--- config.mk ---
export PLATFORM = ihp-sg13g2
export DESIGN_NAME = jtag_host_flat
export DESIGN_NICKNAME = d
export VERILOG_FILES = /design/src/rtl/jtag_host_if.sv /design/src/rtl/jtag_host.sv /design/src/flat_wrapper.sv
export SDC_FILE = /design/constraint.sdc
export NUM_CORES = 1
export LEC_CHECK = 0
export BUFFER_PORTS_ARGS = -buffer_cell sg13g2_buf_1
export CORE_MARGIN = 20
export CORE_UTILIZATION = 48
export CTS_BUF_LIST = sg13g2_buf_4 sg13g2_buf_8
export CTS_CLUSTER_SIZE = 5
export DETAILED_ROUTE_END_ITERATION = 10
export PLACE_DENSITY = 0.69
export SYNTH_ARGS = -nofsm -noshare
export SYNTH_HDL_FRONTEND = slang
export SYNTH_SLANG_ARGS = --single-unit
--- constraint.sdc ---
create_clock -name i_clk -period 1.8 [get_ports i_clk]
set_input_delay 0.54 -clock i_clk [delete_from_list [all_inputs] [get_ports i_clk]]
set_output_delay 0.54 -clock i_clk [all_outputs]
set_load 0.005 [all_outputs]
--- src/rtl/jtag_host_if.sv ---
// jtag_host_if: command/response handshake between a scan initiator
// and the jtag_host driver (master issues scans, slave runs them).
interface jtag_host_if #(
  parameter int REG_W = 8
);
  logic             i_valid;
  logic             o_ready;
  logic             i_isIr;
  logic             i_tapReset;
  logic [REG_W-1:0] i_data;
  logic             o_rspValid;
  logic [REG_W-1:0] o_rspData;

  modport master (
    output i_valid, i_isIr, i_tapReset, i_data,
    input  o_ready, o_rspValid, o_rspData
  );

  modport slave (
    input  i_valid, i_isIr, i_tapReset, i_data,
    output o_ready, o_rspValid, o_rspData
  );
endinterface

--- src/rtl/jtag_host.sv ---
// jtag_host: host-side JTAG driver running IR/DR scans and TAP resets.
// Optional JTAG_HOST_TRST_EN: adds o_trst_n, low for 2 TCK periods of reset.
module jtag_host #(
  parameter int REG_W   = 8,
  parameter int CLK_DIV = 4
) (
  input  logic       i_clk,
  input  logic       i_rst_n,
  jtag_host_if.slave cmd,
  output logic       o_tck,
  output logic       o_tms,
  output logic       o_tdi,
`ifdef JTAG_HOST_TRST_EN
  output logic       o_trst_n,
`endif
  input  logic       i_tdo
);

  localparam int DW = $clog2(CLK_DIV);
  localparam int IW = (REG_W > 1) ? $clog2(REG_W) : 1;
`ifdef JTAG_HOST_TRST_EN
  localparam int INIT_N = 8;
`else
  localparam int INIT_N = 6;
`endif
  localparam logic [DW-1:0] DMAX = DW'(CLK_DIV - 1);

  typedef enum logic [2:0] {
    INIT, IDLE, PRE, SHIFT, POST, DONE
  } st_e;

  st_e              st_q, st_d, nst;
  logic [DW-1:0]    div_q, div_d;
  logic             hi_q, hi_d;
  logic [15:0]      per_q, per_d, nper, last;
  logic             ir_q, ir_d, ir_s;
  logic [REG_W-1:0] dat_q, dat_d, dat_s;
  logic [REG_W-1:0] sh_q, sh_d;
  logic [REG_W-1:0] rsp_q, rsp_d;
  logic             tck_q, tck_d;
  logic             tms_q, tms_d;
  logic             tdi_q, tdi_d;
  logic             go;
`ifdef JTAG_HOST_TRST_EN
  logic             trst_q, trst_d;
`endif

  // State and output registers; reset parks the divider at a period end
  // so INIT's first period starts on the first edge after release.
  always_ff @(posedge i_clk or negedge i_rst_n) begin
    if (!i_rst_n) begin
      st_q   <= INIT;
      div_q  <= DMAX;
      hi_q   <= 1'b1;
      per_q  <= '1;
      ir_q   <= 1'b0;
      dat_q  <= '0;
      sh_q   <= '0;
      rsp_q  <= '0;
      tck_q  <= 1'b0;
      tms_q  <= 1'b1;
      tdi_q  <= 1'b0;
`ifdef JTAG_HOST_TRST_EN
      trst_q <= 1'b0;
`endif
    end else begin
      st_q   <= st_d;
      div_q  <= div_d;
      hi_q   <= hi_d;
      per_q  <= per_d;
      ir_q   <= ir_d;
      dat_q  <= dat_d;
      sh_q   <= sh_d;
      rsp_q  <= rsp_d;
      tck_q  <= tck_d;
      tms_q  <= tms_d;
      tdi_q  <= tdi_d;
`ifdef JTAG_HOST_TRST_EN
      trst_q <= trst_d;
`endif
    end
  end

  // Next state: divider, period sequencing, TMS/TDI per period, TDO capture.
  always_comb begin
    st_d  = st_q;
    div_d = div_q;
    hi_d  = hi_q;
    per_d = per_q;
    ir_d  = ir_q;
    dat_d = dat_q;
    sh_d  = sh_q;
    rsp_d = rsp_q;
    tck_d = tck_q;
    tms_d = tms_q;
    tdi_d = tdi_q;
`ifdef JTAG_HOST_TRST_EN
    trst_d = trst_q;
`endif
    nst   = st_q;
    nper  = per_q;
    go    = 1'b0;
    ir_s  = ir_q;
    dat_s = dat_q;
    unique case (st_q)
      INIT:    last = 16'(INIT_N - 1);
      PRE:     last = ir_q ? 16'd3 : 16'd2;
      SHIFT:   last = 16'(REG_W - 1);
      default: last = 16'd1;
    endcase
    if (st_q == IDLE || st_q == DONE) begin
      st_d = IDLE;
      if (cmd.i_valid) begin
        go    = 1'b1;
        ir_s  = cmd.i_isIr;
        dat_s = cmd.i_data;
        ir_d  = cmd.i_isIr;
        dat_d = cmd.i_data;
        nst   = cmd.i_tapReset ? INIT : PRE;
        nper  = 16'd0;
      end
    end else if (div_q == DMAX) begin
      if (!hi_q) begin
        tck_d = 1'b1;
        hi_d  = 1'b1;
        div_d = '0;
        if (st_q == SHIFT) sh_d[per_q[IW-1:0]] = i_tdo;
      end else begin
        go = 1'b1;
        if (per_q == last) begin
          nper = 16'd0;
          unique case (st_q)
            INIT:    nst = IDLE;
            PRE:     nst = SHIFT;
            SHIFT:   nst = POST;
            default: nst = DONE;
          endcase
        end else begin
          nper = per_q + 16'd1;
        end
      end
    end else begin
      div_d = div_q + DW'(1);
    end
    if (go) begin
      st_d  = nst;
      per_d = nper;
      div_d = '0;
      hi_d  = 1'b0;
      tck_d = 1'b0;
      tdi_d = 1'b0;
      unique case (nst)
        INIT: begin
          tms_d = (nper != 16'(INIT_N - 1));
`ifdef JTAG_HOST_TRST_EN
          trst_d = (nper >= 16'd2);
`endif
        end
        PRE:   tms_d = ir_s ? (nper < 16'd2) : (nper == 16'd0);
        SHIFT: begin
          tms_d = (nper == 16'(REG_W - 1));
          tdi_d = dat_s[nper[IW-1:0]];
        end
        POST:    tms_d = (nper == 16'd0);
        default: tms_d = tms_q;
      endcase
      if (nst == DONE) rsp_d = sh_q;
    end
  end

  assign o_tck          = tck_q;
  assign o_tms          = tms_q;
  assign o_tdi          = tdi_q;
  assign cmd.o_ready    = (st_q == IDLE) || (st_q == DONE);
  assign cmd.o_rspValid = (st_q == DONE);
  assign cmd.o_rspData  = rsp_q;
`ifdef JTAG_HOST_TRST_EN
  assign o_trst_n       = trst_q;
`endif

endmodule

--- src/flat_wrapper.sv ---
// flat-port wrapper written by rule: the top's interface ports become plain ports
module jtag_host_flat 
#(
  parameter int REG_W   = 8,
  parameter int CLK_DIV = 4
)
  (i_clk, i_rst_n, o_tck, o_tms, o_tdi, i_tdo, cmd_i_valid, cmd_i_isIr, cmd_i_tapReset, cmd_i_data, cmd_o_ready, cmd_o_rspValid, cmd_o_rspData);
  jtag_host_if #(.REG_W(REG_W)) cmd_i ();
  input  logic i_clk;
  input  logic i_rst_n;
  output logic o_tck;
  output logic o_tms;
  output logic o_tdi;
  input  logic i_tdo;
  input wire logic [$bits(cmd_i.i_valid)-1:0] cmd_i_valid;
  input wire logic [$bits(cmd_i.i_isIr)-1:0] cmd_i_isIr;
  input wire logic [$bits(cmd_i.i_tapReset)-1:0] cmd_i_tapReset;
  input wire logic [$bits(cmd_i.i_data)-1:0] cmd_i_data;
  output wire logic [$bits(cmd_i.o_ready)-1:0] cmd_o_ready;
  output wire logic [$bits(cmd_i.o_rspValid)-1:0] cmd_o_rspValid;
  output wire logic [$bits(cmd_i.o_rspData)-1:0] cmd_o_rspData;
  assign cmd_i.i_valid = cmd_i_valid;
  assign cmd_i.i_isIr = cmd_i_isIr;
  assign cmd_i.i_tapReset = cmd_i_tapReset;
  assign cmd_i.i_data = cmd_i_data;
  assign cmd_o_ready = cmd_i.o_ready;
  assign cmd_o_rspValid = cmd_i.o_rspValid;
  assign cmd_o_rspData = cmd_i.o_rspData;
  jtag_host #(.REG_W(REG_W), .CLK_DIV(CLK_DIV)) u_core (.i_clk(i_clk), .i_rst_n(i_rst_n), .cmd(cmd_i), .o_tck(o_tck), .o_tms(o_tms), .o_tdi(o_tdi), .i_tdo(i_tdo));
endmodule
## Word level (Yosys, flattened, before mapping)

Cells that the tools add are included.

- Output and inout bits: 13
- Register bits after elaboration: 50

- Mux-type cells: 43
- Add/subtract/negate cells: 2
- Reduce and logical (&&, ||, !) cells: 14
- Equality and inequality tests: 15
- Bitwise operators: 2
- $lt $le $gt $ge: 4

Operators by type and width:

| cell | count |
|---|---|
| 16-bit 2-to-1 mux | 5 |
| 16-bit case mux with 3 select lines | 1 |
| 3-bit 2-to-1 mux | 7 |
| 1-bit 2-to-1 mux | 18 |
| 16-bit by 1-bit adder with 16-bit output, second input constant | 1 |
| 16-bit equality test | 1 |
| 16-bit by 3-bit equality test with 1-bit output, second input constant | 1 |
| 16-bit logical NOT | 1 |
| 16-bit by 2-bit less-than comparator with 1-bit output, second input constant | 1 |
| 8-bit 2-to-1 mux | 2 |
| 16-bit by 3-bit != test with 1-bit output, second input constant | 1 |
| 3-bit by 2-bit equality test with 1-bit output, second input constant | 4 |
| 2-bit 2-to-1 mux | 5 |
| 3-bit equality test, second input constant | 3 |
| 3-bit case mux with 3 select lines | 1 |
| 8-bit bitwise mux | 1 |
| 3-bit by 4-bit less-than comparator with 1-bit output, second input constant | 2 |
| 2-bit AND reduction | 4 |
| 3-bit logical NOT | 2 |
| 1-bit case mux with 4 select lines | 1 |
| 4-bit AND reduction | 1 |
| 2-bit nonzero test | 2 |
| 4-bit nonzero test | 1 |
| 1-bit binary-select mux with 3-bit select | 1 |
| other kinds (12) | 13 |

## Logic depth before layout (Yosys ltp)

Gate-level depths: netlist (run 1).

- Word-level depth: 10
- Depth in mapped cells: 12

## Worst setup path before layout (run 1)

Ideal clock, no wire load.

- Kind: reg-to-reg
- Start point: register u_core.st_q[1]
- End point: register u_core.tms_q (netlist: u_core.o_tms)
- Setup slack: 0.276 ns
- Arrival: 1.405 ns
- Stages on the path, launching flop included: 11
- Clock period less this slack: 1.524 ns
- Buffers on the path: 0
- Required time: 1.681 ns
- Setup time: 0.119 ns
- Cells stage by stage: dfrbpq_1 > nor2b_2 > a21oi_1 > nor4_2 > nand3_1 > a21o_1 > inv_4 > nand3b_1 > a21oi_1 > o21ai_1 > a21o_1

- Cells in the longest elaborated chain, start to end: 10

Ends and longest elaborated chain:

| element | RTL line | RTL |
|---|---|---|
| start: declaration | jtag_host.sv:32 | `st_e st_q, st_d, nst;` |
| start signal: assignment | jtag_host.sv:67 | `st_q <= st_d;` |
| 3-bit by 2-bit equality test with 1-bit output or 3-bit logical NOT (tied branches) | jtag_host.sv:105, jtag_host.sv:132 |  |
| 16-bit case mux with 3 select lines | jtag_host.sv:105 | `unique case (st_q)` |
| 16-bit equality test | jtag_host.sv:130 | `if (per_q == last) begin` |
| 16-bit 2-to-1 mux or 3-bit 2-to-1 mux (tied branches) | jtag_host.sv:130 |  |
| 16-bit 2-to-1 mux or 3-bit 2-to-1 mux (tied branches) | jtag_host.sv:123 | `if (!hi_q) begin` |
| 16-bit 2-to-1 mux or 3-bit 2-to-1 mux (tied branches) | jtag_host.sv:122 | `end else if (div_q == DMAX) begin` |
| 16-bit 2-to-1 mux or 3-bit 2-to-1 mux (tied branches) | jtag_host.sv:111 | `if (st_q == IDLE \|\| st_q == DONE) begin` |
| 16-bit by 2-bit less-than comparator with 1-bit output (tied with other cells) | jtag_host.sv:159 | `PRE: tms_d = ir_s ? (nper < 16'd2) : (nper == 16'd0);` |
| 1-bit 2-to-1 mux or 4-bit nonzero test (tied branches) | -- |  |
| 1-bit case mux with 4 select lines or 2-bit AND reduction (tied branches) | -- |  |
| end signal: assignment | jtag_host.sv:76 | `tms_q <= tms_d;` |
| end: declaration | jtag_host.sv:41 | `logic tms_q, tms_d;` |

Several ways; a longest one is shown, not always the timed one.
A chain may end at the register's enable or synchronous reset.

## Final worst setup path (run 1)

Ends and elaborated chain as after synthesis.

==> results.py, run 1 <==
metrics = {
    "timing": {
        "worst_pin_slew_ns": 0.2261,
        "slew_viol_final": 0,
        "drv_fanout": 0,
        "finalCritPeriodShare_pct": 94.37,
        "hold_viol": 0,
        "setup_tns_ns": 0,
        "finalCriticalPeriod_ns": 1.699,
        "fmax_mhz": 588.7,
        "slew_headroom_pct": 90.98,
        "clock_skew_ns": 0.004443,
        "final-setup-viol-count": 0,
    },
    "floorplanning": {
        "die_h_um": 139.3,
        "design.portCount": 27,
        "die-area_um2": 19400,
        "dieWidth_um": 139.3,
        "nWellTaps": 0,
        "std_cell_rows": 25,
        "start_util_pct": 50.62,
        "core_area_um2": 9344,
    },
    "setup_path": {
        "worstPathMaxFanout": 5,
        "critical_path_class": "reg2reg",
        "path_cells": "nor2b_2 -> xnor2_1 -> nor4_2 -> nand3_1 -> buf_4 -> a221oi_1 -> nand4_1 -> nand2b_1 -> and2_1 -> a21o_1",
        "worstPathArrival_ns": 1.82,
        "endpoint_kind": "flip-flop",
        "required_ns": 1.92,
        "slowest_delay_ns": 0.22,
        "cp-start-kind": "flip-flop",
        "slowest_stage": "dfrbpq_1",
    },
    "route": {
        "drt_iter0_markers": 71,
        "wire_per_inst_um": 23.49,
        "vias": 2006,
        "ant_nets": 0,
        "viasPerCell": 6.097,
        "wl_um": 7728,
        "drc": 0,
        "dr.pass1.iters": 4,
    },
    "clock_network": {
        "cts_tree": "done",
        "ctsHtreeMaxLevel": 3,
        "path_clk_slew_ns": 0.05,
        "clkLatencyLatePin_ns": 0.23,
        "clock_path_buffers": 2,
        "cts_buffers": 9,
        "clock-sinks": 50,
        "hold_buffers": 0,
        "cts-root-buf": "buf_4",
    },
    "placed_design": {
        "io_buffer_count": 26,
        "dp_hpwl_um": 6128,
        "place_area_um2": 5071,
        "place.gp.congestion": 0.4835,
    },
    "synthesis": {
        "synth_fp_nets": 273,
        "yosysTopAreaCellShare_pct": 51.78,
        "synth_area_um2": 4730,
        "yosys.area.top_type": "dfrbpq_1",
        "yosys_most_used_dff": "dfrbpq_1",
        "yosysMostFrequentCell": "dfrbpq_1",
        "syn_avg_cell_area_um2": 18.26,
        "yosysUniqueCellTypes": 34,
        "ys_seq_area_share_pct": 51.78,
        "yosysWarnings": 1,
        "synthCells": 259,
        "synthTopCellsByArea": "dfrbpq_1 (52%), mux2_1 (12%), nor2_1 (4.0%), a21oi_1 (3.1%), a21o_1 (2.7%)",
        "ys_ff_latch": 50,
        "synthTopCellsByCount": "dfrbpq_1 (50), mux2_1 (32), nor2_1 (26)",
    },
    "final_layout": {
        "regArea_um2": 2449,
        "layout-drive-gt1-share_pct": 8.207,
        "multi_input_area_um2": 2105,
        "fillCellCount": 522,
        "diodes": 0,
        "design_area_um2": 5287,
        "nets": 339,
        "syn_to_final_growth_pct": 11.78,
    },
    "grt": {
        "grt-ovfl-total": 0,
        "grt_pass1_wl_um": 12420,
        "grt_pass1_vias": 1965,
        "grt_use_total_pct": 5.655,
        "grt_max_degree": 9,
        "antenna_found_initial": 0,
    },
    "outcome": {
        "status": "completed",
    },
    "power_and_ir_drop": {
        "p_comb_share_pct": 17.6,
        "vdd_drop_max_mv": 4.600,
        "internal-power_w": 0.002071,
        "power.switching_w": 0.0005787,
        "pwr-share-clk_pct": 16.2,
        "seq_power_share_pct": 66.2,
        "p_per_area_nw_per_um2": 501.2,
        "swShare_pct": 21.84,
        "p_leak_nw": 274.9,
    },
    "flow_run": {
        "maxCapViolations": 0,
    },
    "min_path": {
        "hold_path.class": "reg2reg",
    },
}
## placed cells by master (no fill, tap or decap), types with 3 or more instances in the layout
cell type,count
nor3_2,3
o21ai_1,11
nor2_1,26
nand3_1,13
inv_1,19
buf_2,3
nand2_2,3
nor4_1,5
and2_1,7
buf_4,11
nand2_1,15
nor2b_1,5
nand3b_1,3
nand2b_1,5
a21oi_1,16
a21o_1,10
buf_1,58
mux2_1,32
nor3_1,14
dfrbpq_1,50
a221oi_1,3
## metrics by stage
step / hold WS, ns / utilization, % / instances / worst slack [ns] / total power, W
after floorplan: 0.2753 / - / 259 / 0.2761 / 0.002079
after global placement: 0.2913 / 54.27 / 309 / 0.07824 / 0.002212
after detailed placement: 0.2978 / 54.27 / 309 / 0.03806 / 0.002221
after global routing: 0.3233 / 56.58 / 329 / -0.004743 / 0.002757
final: 0.3041 / 56.58 / 329 / 0.1013 / 0.002650
after CTS: 0.3112 / 56.02 / 324 / 0.02496 / 0.002648
## state kept, by name, indices dropped and copies added, names as in the netlist
name	flops
u_core.cmd.o_rspData	8
u_core.dat_q	8
u_core.div_q	2
u_core.hi_q	1
u_core.ir_q	1
u_core.o_tck	1
u_core.o_tdi	1
u_core.o_tms	1
u_core.per_q	16
u_core.sh_q	8
u_core.st_q	3
## timing repair
action / CTS / global route
gates resized for setup: 0 / 3
setup buffers: 0 / 5
setup endpoints to repair: 0 / 5
## area by class of cell
| class | count | share of cell area, % |
|---|---|---|
| inverter | 15 | 1.750 |
| clock inverter | 6 | 0.6177 |
| multi-input combinational | 186 | 39.81 |
| timing repair buffer | 63 | 9.025 |
| sequential | 50 | 46.33 |
| clock buffer | 9 | 2.471 |
## critical path, delay by kind of cell, from the launching register on
kind	cells	cell delay, ns
buffers and inverters	1	0.11
flip-flops	1	0.22
XOR/XNOR	1	0.12
AO/OA/AOI/OAI	2	0.31
AND/OR/NAND/NOR	6	0.84
## power by group through the flow
| stage | registers (W) | clock network [W] | logic, W |
|---|---|---|---|
| after floorplan | 0.00174 | 0 | 0.000342 |
| after global placement | 0.00177 | 0 | 0.000443 |
| after detailed placement | 0.00177 | 0 | 0.000449 |
| after CTS | 0.00175 | 0.000444 | 0.000451 |
| after global routing | 0.00177 | 0.000483 | 0.000507 |
| final | 0.00175 | 0.000430 | 0.000467 |
## layer usage
layer   global-route usage, %  routed length (um)
Metal2                  14.84                4264
Metal3                  8.569                3344
Metal4                      0                 119
Metal5                      0                   0
## final timing paths
| path | startpoint | to | slack [ns] | cells past startpoint |
|---|---|---|---|---|
| setup / recovery | u_core.st_q[1] | u_core.o_tms | 0.10 | 10 |
| hold / removal | u_core.o_tck | u_core.o_tck | 0.30 | 2 |
| setup reg to reg | u_core.st_q[1] | u_core.o_tms | 0.10 | 10 |
| hold reg to reg | u_core.o_tck | u_core.o_tck | 0.30 | 2 |
| max in group asynchronous | i_rst_n | u_core.hi_q | 0.77 | 3 |
| min in group asynchronous | i_rst_n | u_core.dat_q[4] | 0.62 | 1 |
## kinds of logic (layout without fill, tap and decap cells)
family,after synthesis,in the layout,synth area share [%]
AOI/OAI and AO/OA,42,42,9.243
xor gates and xnor gates,2,2,0.6137
buffers and inverters,23,93,3.798
DFF,50,50,51.78
muxes,34,34,13.50
and+or+nand+nor,108,108,21.06
(Power assumes the default switching activity.)
==> run 2, diff against run 1 <==
- CORE_MARGIN: 20 -> unset
- RECOVER_POWER: unset -> 50
==> results.py, run 2 (same netlist as run 1, synthesis figures left out) <==
metrics = {
    "final_layout": {
        "multi_input_area_um2": 2096,
        "largest_register_ffs": 16,
        "syn_to_final_growth_pct": 11.51,
        "final_common_cell": "buf_1",
        "regMostFlops": "u_core.per_q",
        "most-common-layout-cells": "buf_1 (54), dfrbpq_1 (49), mux2_1 (32), nor2_1 (26), inv_1 (19)",
        "regArea_um2": 2451,
        "diodes": 0,
        "design_area_um2": 5274,
        "fillCellCount": 524,
        "nets": 337,
        "layout-drive-gt1-share_pct": 8.563,
    },
    "clock_network": {
        "cts-root-buf": "buf_4",
        "clkLatencyLatePin_ns": 0.24,
        "cts_tree": "done",
        "clock_path_buffers": 2,
        "path_clk_slew_ns": 0.05,
        "ctsHtreeMaxLevel": 3,
        "clock-sinks": 50,
        "cts_buffers": 9,
    },
    "timing": {
        "worst_pin_slew_ns": 0.2258,
        "slew_viol_final": 0,
        "drv_fanout": 0,
        "fmax_mhz": 586.7,
        "hold_viol": 0,
        "finalCritPeriodShare_pct": 94.69,
        "finalCriticalPeriod_ns": 1.704,
        "setup_slack_ns": 0.09563,
        "setup_tns_ns": 0,
        "slew_headroom_pct": 90.99,
        "clock_skew_ns": 0.008293,
        "final-setup-viol-count": 0,
        "hold_ws_ns": 0.3118,
    },
    "floorplanning": {
        "die_h_um": 134.3,
        "std_cell_rows": 25,
        "dieWidth_um": 134.3,
        "core_area_um2": 9344,
        "die-area_um2": 18030,
        "start_util_pct": 50.62,
        "design.portCount": 27,
        "nWellTaps": 0,
    },
    "placed_design": {
        "place_area_um2": 5053,
        "dp_hpwl_um": 6161,
        "place.gp.congestion": 0.4710,
        "pre_cts_ws_ns": 0.03371,
        "io_buffer_count": 26,
    },
    "route": {
        "dr.pass1.iters": 4,
        "vias": 2034,
        "drt_iter0_markers": 82,
        "ant_nets": 0,
        "top_layer_used": "Metal4",
        "wl_metal2_um": 4097,
        "viasPerCell": 6.220,
        "wire_per_inst_um": 23.78,
        "dr_wl_metal4_um": 317,
        "wl_metal3_um": 3362,
        "drc": 0,
        "wl_um": 7777,
    },
    "setup_path": {
        "worstPathMaxFanout": 5,
        "endpoint_kind": "flip-flop",
        "ff2ff_path_depth": 10,
        "rrSetupSlack_ns": 0.1,
        "r2r-start": "u_core.per_q[13]",
        "required_ns": 1.92,
        "timing.rr.end": "u_core.o_tms",
        "critical_path_class": "reg2reg",
        "worstPathArrival_ns": 1.82,
        "cp-start-kind": "flip-flop",
    },
    "min_path": {
        "holdPathStages": 2,
        "hp-start": "u_core.o_tck",
        "hold_path.class": "reg2reg",
        "hold_path_end": "u_core.o_tck",
    },
    "grt": {
        "antenna_found_initial": 0,
        "grt-ovfl-total": 0,
        "grt_max_degree": 9,
        "grt_use_total_pct": 6.307,
        "grt_pass1_vias": 2112,
        "grt_pass1_wl_um": 12680,
    },
    "power_and_ir_drop": {
        "vdd_drop_max_mv": 2.704,
        "p_per_area_nw_per_um2": 502.4,
        "p_leak_nw": 274.9,
    },
    "flow_run": {
        "maxCapViolations": 0,
    },
    "outcome": {
        "status": "completed",
    },
}
==> run 2: worst max-delay path by stage <==
stage                           startpoint           end  slack [ns]  cells after the start
after global placement         cmd_i_valid  u_core.o_tdi         0.1                      8
after floorplan             u_core.st_q[1]  u_core.o_tms        0.28                     10
after detailed placement    u_core.st_q[1]  u_core.o_tdi        0.03                      9
after CTS                   u_core.st_q[2]  u_core.o_tdi        0.03                      9
after global routing      u_core.per_q[13]  u_core.o_tms       -0.02                     10
final                     u_core.per_q[13]  u_core.o_tms         0.1                     10
==> run 2: area by class of cell <==
cell class,instances,share of cell area (%)
inverter,15,1.754
clock buffer,9,2.477
clock inverter,6,0.6192
multi-input combinational,186,39.73
timing repair buffer,61,8.944
sequential,50,46.47
==> run 2: per-layer routing <==
layer | vias up | global-route usage (%)
Metal1 | 1090 | -
Metal4 | 0 | 0
Metal3 | 45 | 9.956
Metal5 | - | 0
Metal2 | 899 | 15.96
==> run 2: what timing repair did <==
| item | in CTS | in global routing |
|---|---|---|
| hold buffers | 0 | 0 |
| endpoints found under the setup margin | 0 | 10 |
| resized for setup | 0 | 3 |
| setup buffers | 0 | 6 |
==> run 2: per-stage QoR <==
step	std cells	power [W]	util [%]
CTS	322	0.002654	55.83
global route	327	0.002772	56.45
detailed placement	307	0.002221	54.08
finish	327	0.002650	56.45
floorplan	259	0.002079	-
global placement	307	0.002213	54.08
==> run 2: where the power goes <==
| part | switching [W] | internal (W) |
|---|---|---|
| clock network | 0.000239 | 0.000194 |
| registers | 0.0000978 | 0.00166 |
| logic | 0.000244 | 0.000219 |
==> run 2: critical path: stages, from the launching register on <==
cell and delay [ns]:
dfrbpq_1 0.22, and4_1 0.18, nand3_1 0.10, nor3_1 0.20
nand3_1 0.14, buf_4 0.12, a221oi_1 0.22, nand4_1 0.16
nand2b_1 0.06, and2_1 0.09, a21o_1 0.10
==> run 3, diff against run 2 <==
- CTS_BUF_LIST: sg13g2_buf_4 sg13g2_buf_8 -> sg13g2_buf_8 sg13g2_buf_16
==> results.py, run 3 (same netlist as run 1, synthesis figures left out) <==
metrics = {
    "final_layout": {
        "final_common_cell": "buf_1",
        "final_util_pct": 57.38,
        "design_area_um2": 5362,
        "most-common-layout-cells": "buf_1 (54), dfrbpq_1 (49), mux2_1 (32), nor2_1 (26), inv_1 (19)",
        "syn_to_final_growth_pct": 13.35,
        "layout-drive-gt1-share_pct": 8.869,
        "regMostFlops": "u_core.per_q",
        "diodes": 0,
        "nets": 337,
        "largest_register_ffs": 16,
    },
    "grt": {
        "use_metal2_pct": 16.48,
        "grtUsagemetal4_pct": 0,
        "grt_use_total_pct": 6.335,
        "antenna_found_initial": 0,
        "grt_pass1_vias": 2103,
        "busiest_layer": "Metal2",
        "grt_max_degree": 9,
        "grt_pass1_wl_um": 12680,
        "use_metal3_pct": 9.658,
        "grt-ovfl-total": 0,
    },
    "setup_path": {
        "slowest_stage": "a221oi_1",
        "cp-start-kind": "flip-flop",
        "slowest_delay_ns": 0.22,
        "rrSetupSlack_ns": 0.12,
        "endpoint_kind": "flip-flop",
        "cp.depth": 10,
        "ff2ff_path_depth": 10,
        "timing.rr.end": "u_core.o_tms",
        "worstPathMaxFanout": 5,
        "crit_end": "u_core.o_tms",
        "r2r-start": "u_core.per_q[13]",
        "setup.worst_path.start": "u_core.per_q[13]",
        "critical_path_class": "reg2reg",
        "cp_common_cell": "nand3_1",
        "path_cells": "and4_1 -> nand3_1 -> nor3_1 -> nand3_1 -> buf_4 -> a221oi_1 -> nand4_1 -> nand2b_1 -> and2_1 -> a21o_1",
        "path_buf_inv": 1,
        "cp_top_family": "simple AND/OR/NAND/NOR gates",
        "required_ns": 1.86,
        "worstPathArrival_ns": 1.73,
    },
    "timing": {
        "slew_headroom_pct": 89.98,
        "drv_fanout": 0,
        "setup_tns_ns": 0,
        "rsz0062_at_grt": "no",
        "finalCritPeriodShare_pct": 93.11,
        "slew_viol_final": 0,
        "hold_viol": 0,
        "finalCriticalPeriod_ns": 1.676,
        "final-setup-viol-count": 0,
        "worst_pin_slew_ns": 0.2512,
        "fmax_mhz": 596.7,
        "clock_skew_ns": 0.004626,
    },
    "clock_network": {
        "path_clk_slew_ns": 0.03,
        "clkLatencyLatePin_ns": 0.18,
        "clock_path_buffers": 2,
        "cts_buffers": 9,
        "cts-root-buf": "buf_8",
        "cts_tree": "done",
        "ctsHtreeMaxLevel": 3,
        "clock-sinks": 50,
    },
    "route": {
        "dr.pass1.iters": 4,
        "viasPerCell": 6.379,
        "drc": 0,
        "drt_iter0_markers": 105,
        "vias": 2086,
        "wire_per_inst_um": 23.81,
        "ant_nets": 0,
        "wl_um": 7785,
    },
    "floorplanning": {
        "nWellTaps": 0,
        "die_h_um": 134.3,
        "die-area_um2": 18030,
        "design.portCount": 27,
        "dieWidth_um": 134.3,
        "start_util_pct": 50.62,
        "core_area_um2": 9344,
        "std_cell_rows": 25,
    },
    "power_and_ir_drop": {
        "vdd_drop_max_mv": 3.336,
        "p_leak_nw": 273.8,
        "p_per_area_nw_per_um2": 535.4,
        "finalPower_w": 0.002870,
    },
    "outcome": {
        "status": "completed",
    },
    "placed_design": {
        "dp_hpwl_um": 6161,
        "place.gp.congestion": 0.4710,
        "place_area_um2": 5053,
        "io_buffer_count": 26,
    },
    "flow_run": {
        "maxCapViolations": 0,
    },
    "min_path": {
        "hold_path.class": "reg2reg",
    },
}
## run 3: worst min-delay path by stage
stage / endpoint / cells after the start / from
final: u_core.o_tck / 2 / u_core.o_tck
after global routing: u_core.per_q[12] / 1 / u_core.per_q[12]
after CTS: u_core.o_tck / 2 / u_core.o_tck
after detailed placement: u_core.o_tck / 2 / u_core.o_tck
after global placement: u_core.o_tck / 2 / u_core.o_tck
after floorplan: u_core.per_q[8] / 1 / u_core.per_q[8]
## run 3: timing repair
action / CTS / global route
endpoints found under the setup margin: 0 / 10
setup buffers: 0 / 6
hold buffers: 0 / 0
gates resized for setup: 0 / 3
## run 3: worst register-to-register path, stage delays in order (launching register included)
cell	delay [ns]
dfrbpq_1	0.21
and4_1	0.18
nand3_1	0.10
nor3_1	0.19
nand3_1	0.13
buf_4	0.11
a221oi_1	0.22
nand4_1	0.16
nand2b_1	0.06
and2_1	0.09
a21o_1	0.09
## run 3: routing by layer
metal | share of wire [%] | wire length (um)
Metal2 | 53 | 4148
Metal3 | 43 | 3331
Metal4 | 3.8 | 298
Metal5 | 0.090 | 7
## run 3: cell type report
type	instances	area (um^2)
clock buffers	9	212.3
clock inverters	6	32.66
fillers	511	3983
inverters	15	92.53
multi-input cells	186	2101
flip-flops and latches	50	2451
repair buffers	61	471.7
## run 3: stage by stage
stage          setup slack [ns]  hold slack [ns]  std cells
6_report                 0.1240           0.3063        327
5_1_grt                0.001013           0.3283        327
4_1_cts                 0.03429           0.3042        322
3_5_place_dp            0.03371           0.2949        307
3_3_place_gp            0.09889           0.2899        307
2_1_floorplan            0.2761           0.2753        259
## run 3: report_power, final
| group | internal (W) | total [W] | switching [W] |
|---|---|---|---|
| Combinational | 0.000219 | 0.000462 | 0.000243 |
| Sequential | 0.00166 | 0.00176 | 0.0000975 |
| Clock | 0.000378 | 0.000647 | 0.000270 |
| Total | 0.00226 | 0.00287 | 0.000610 |
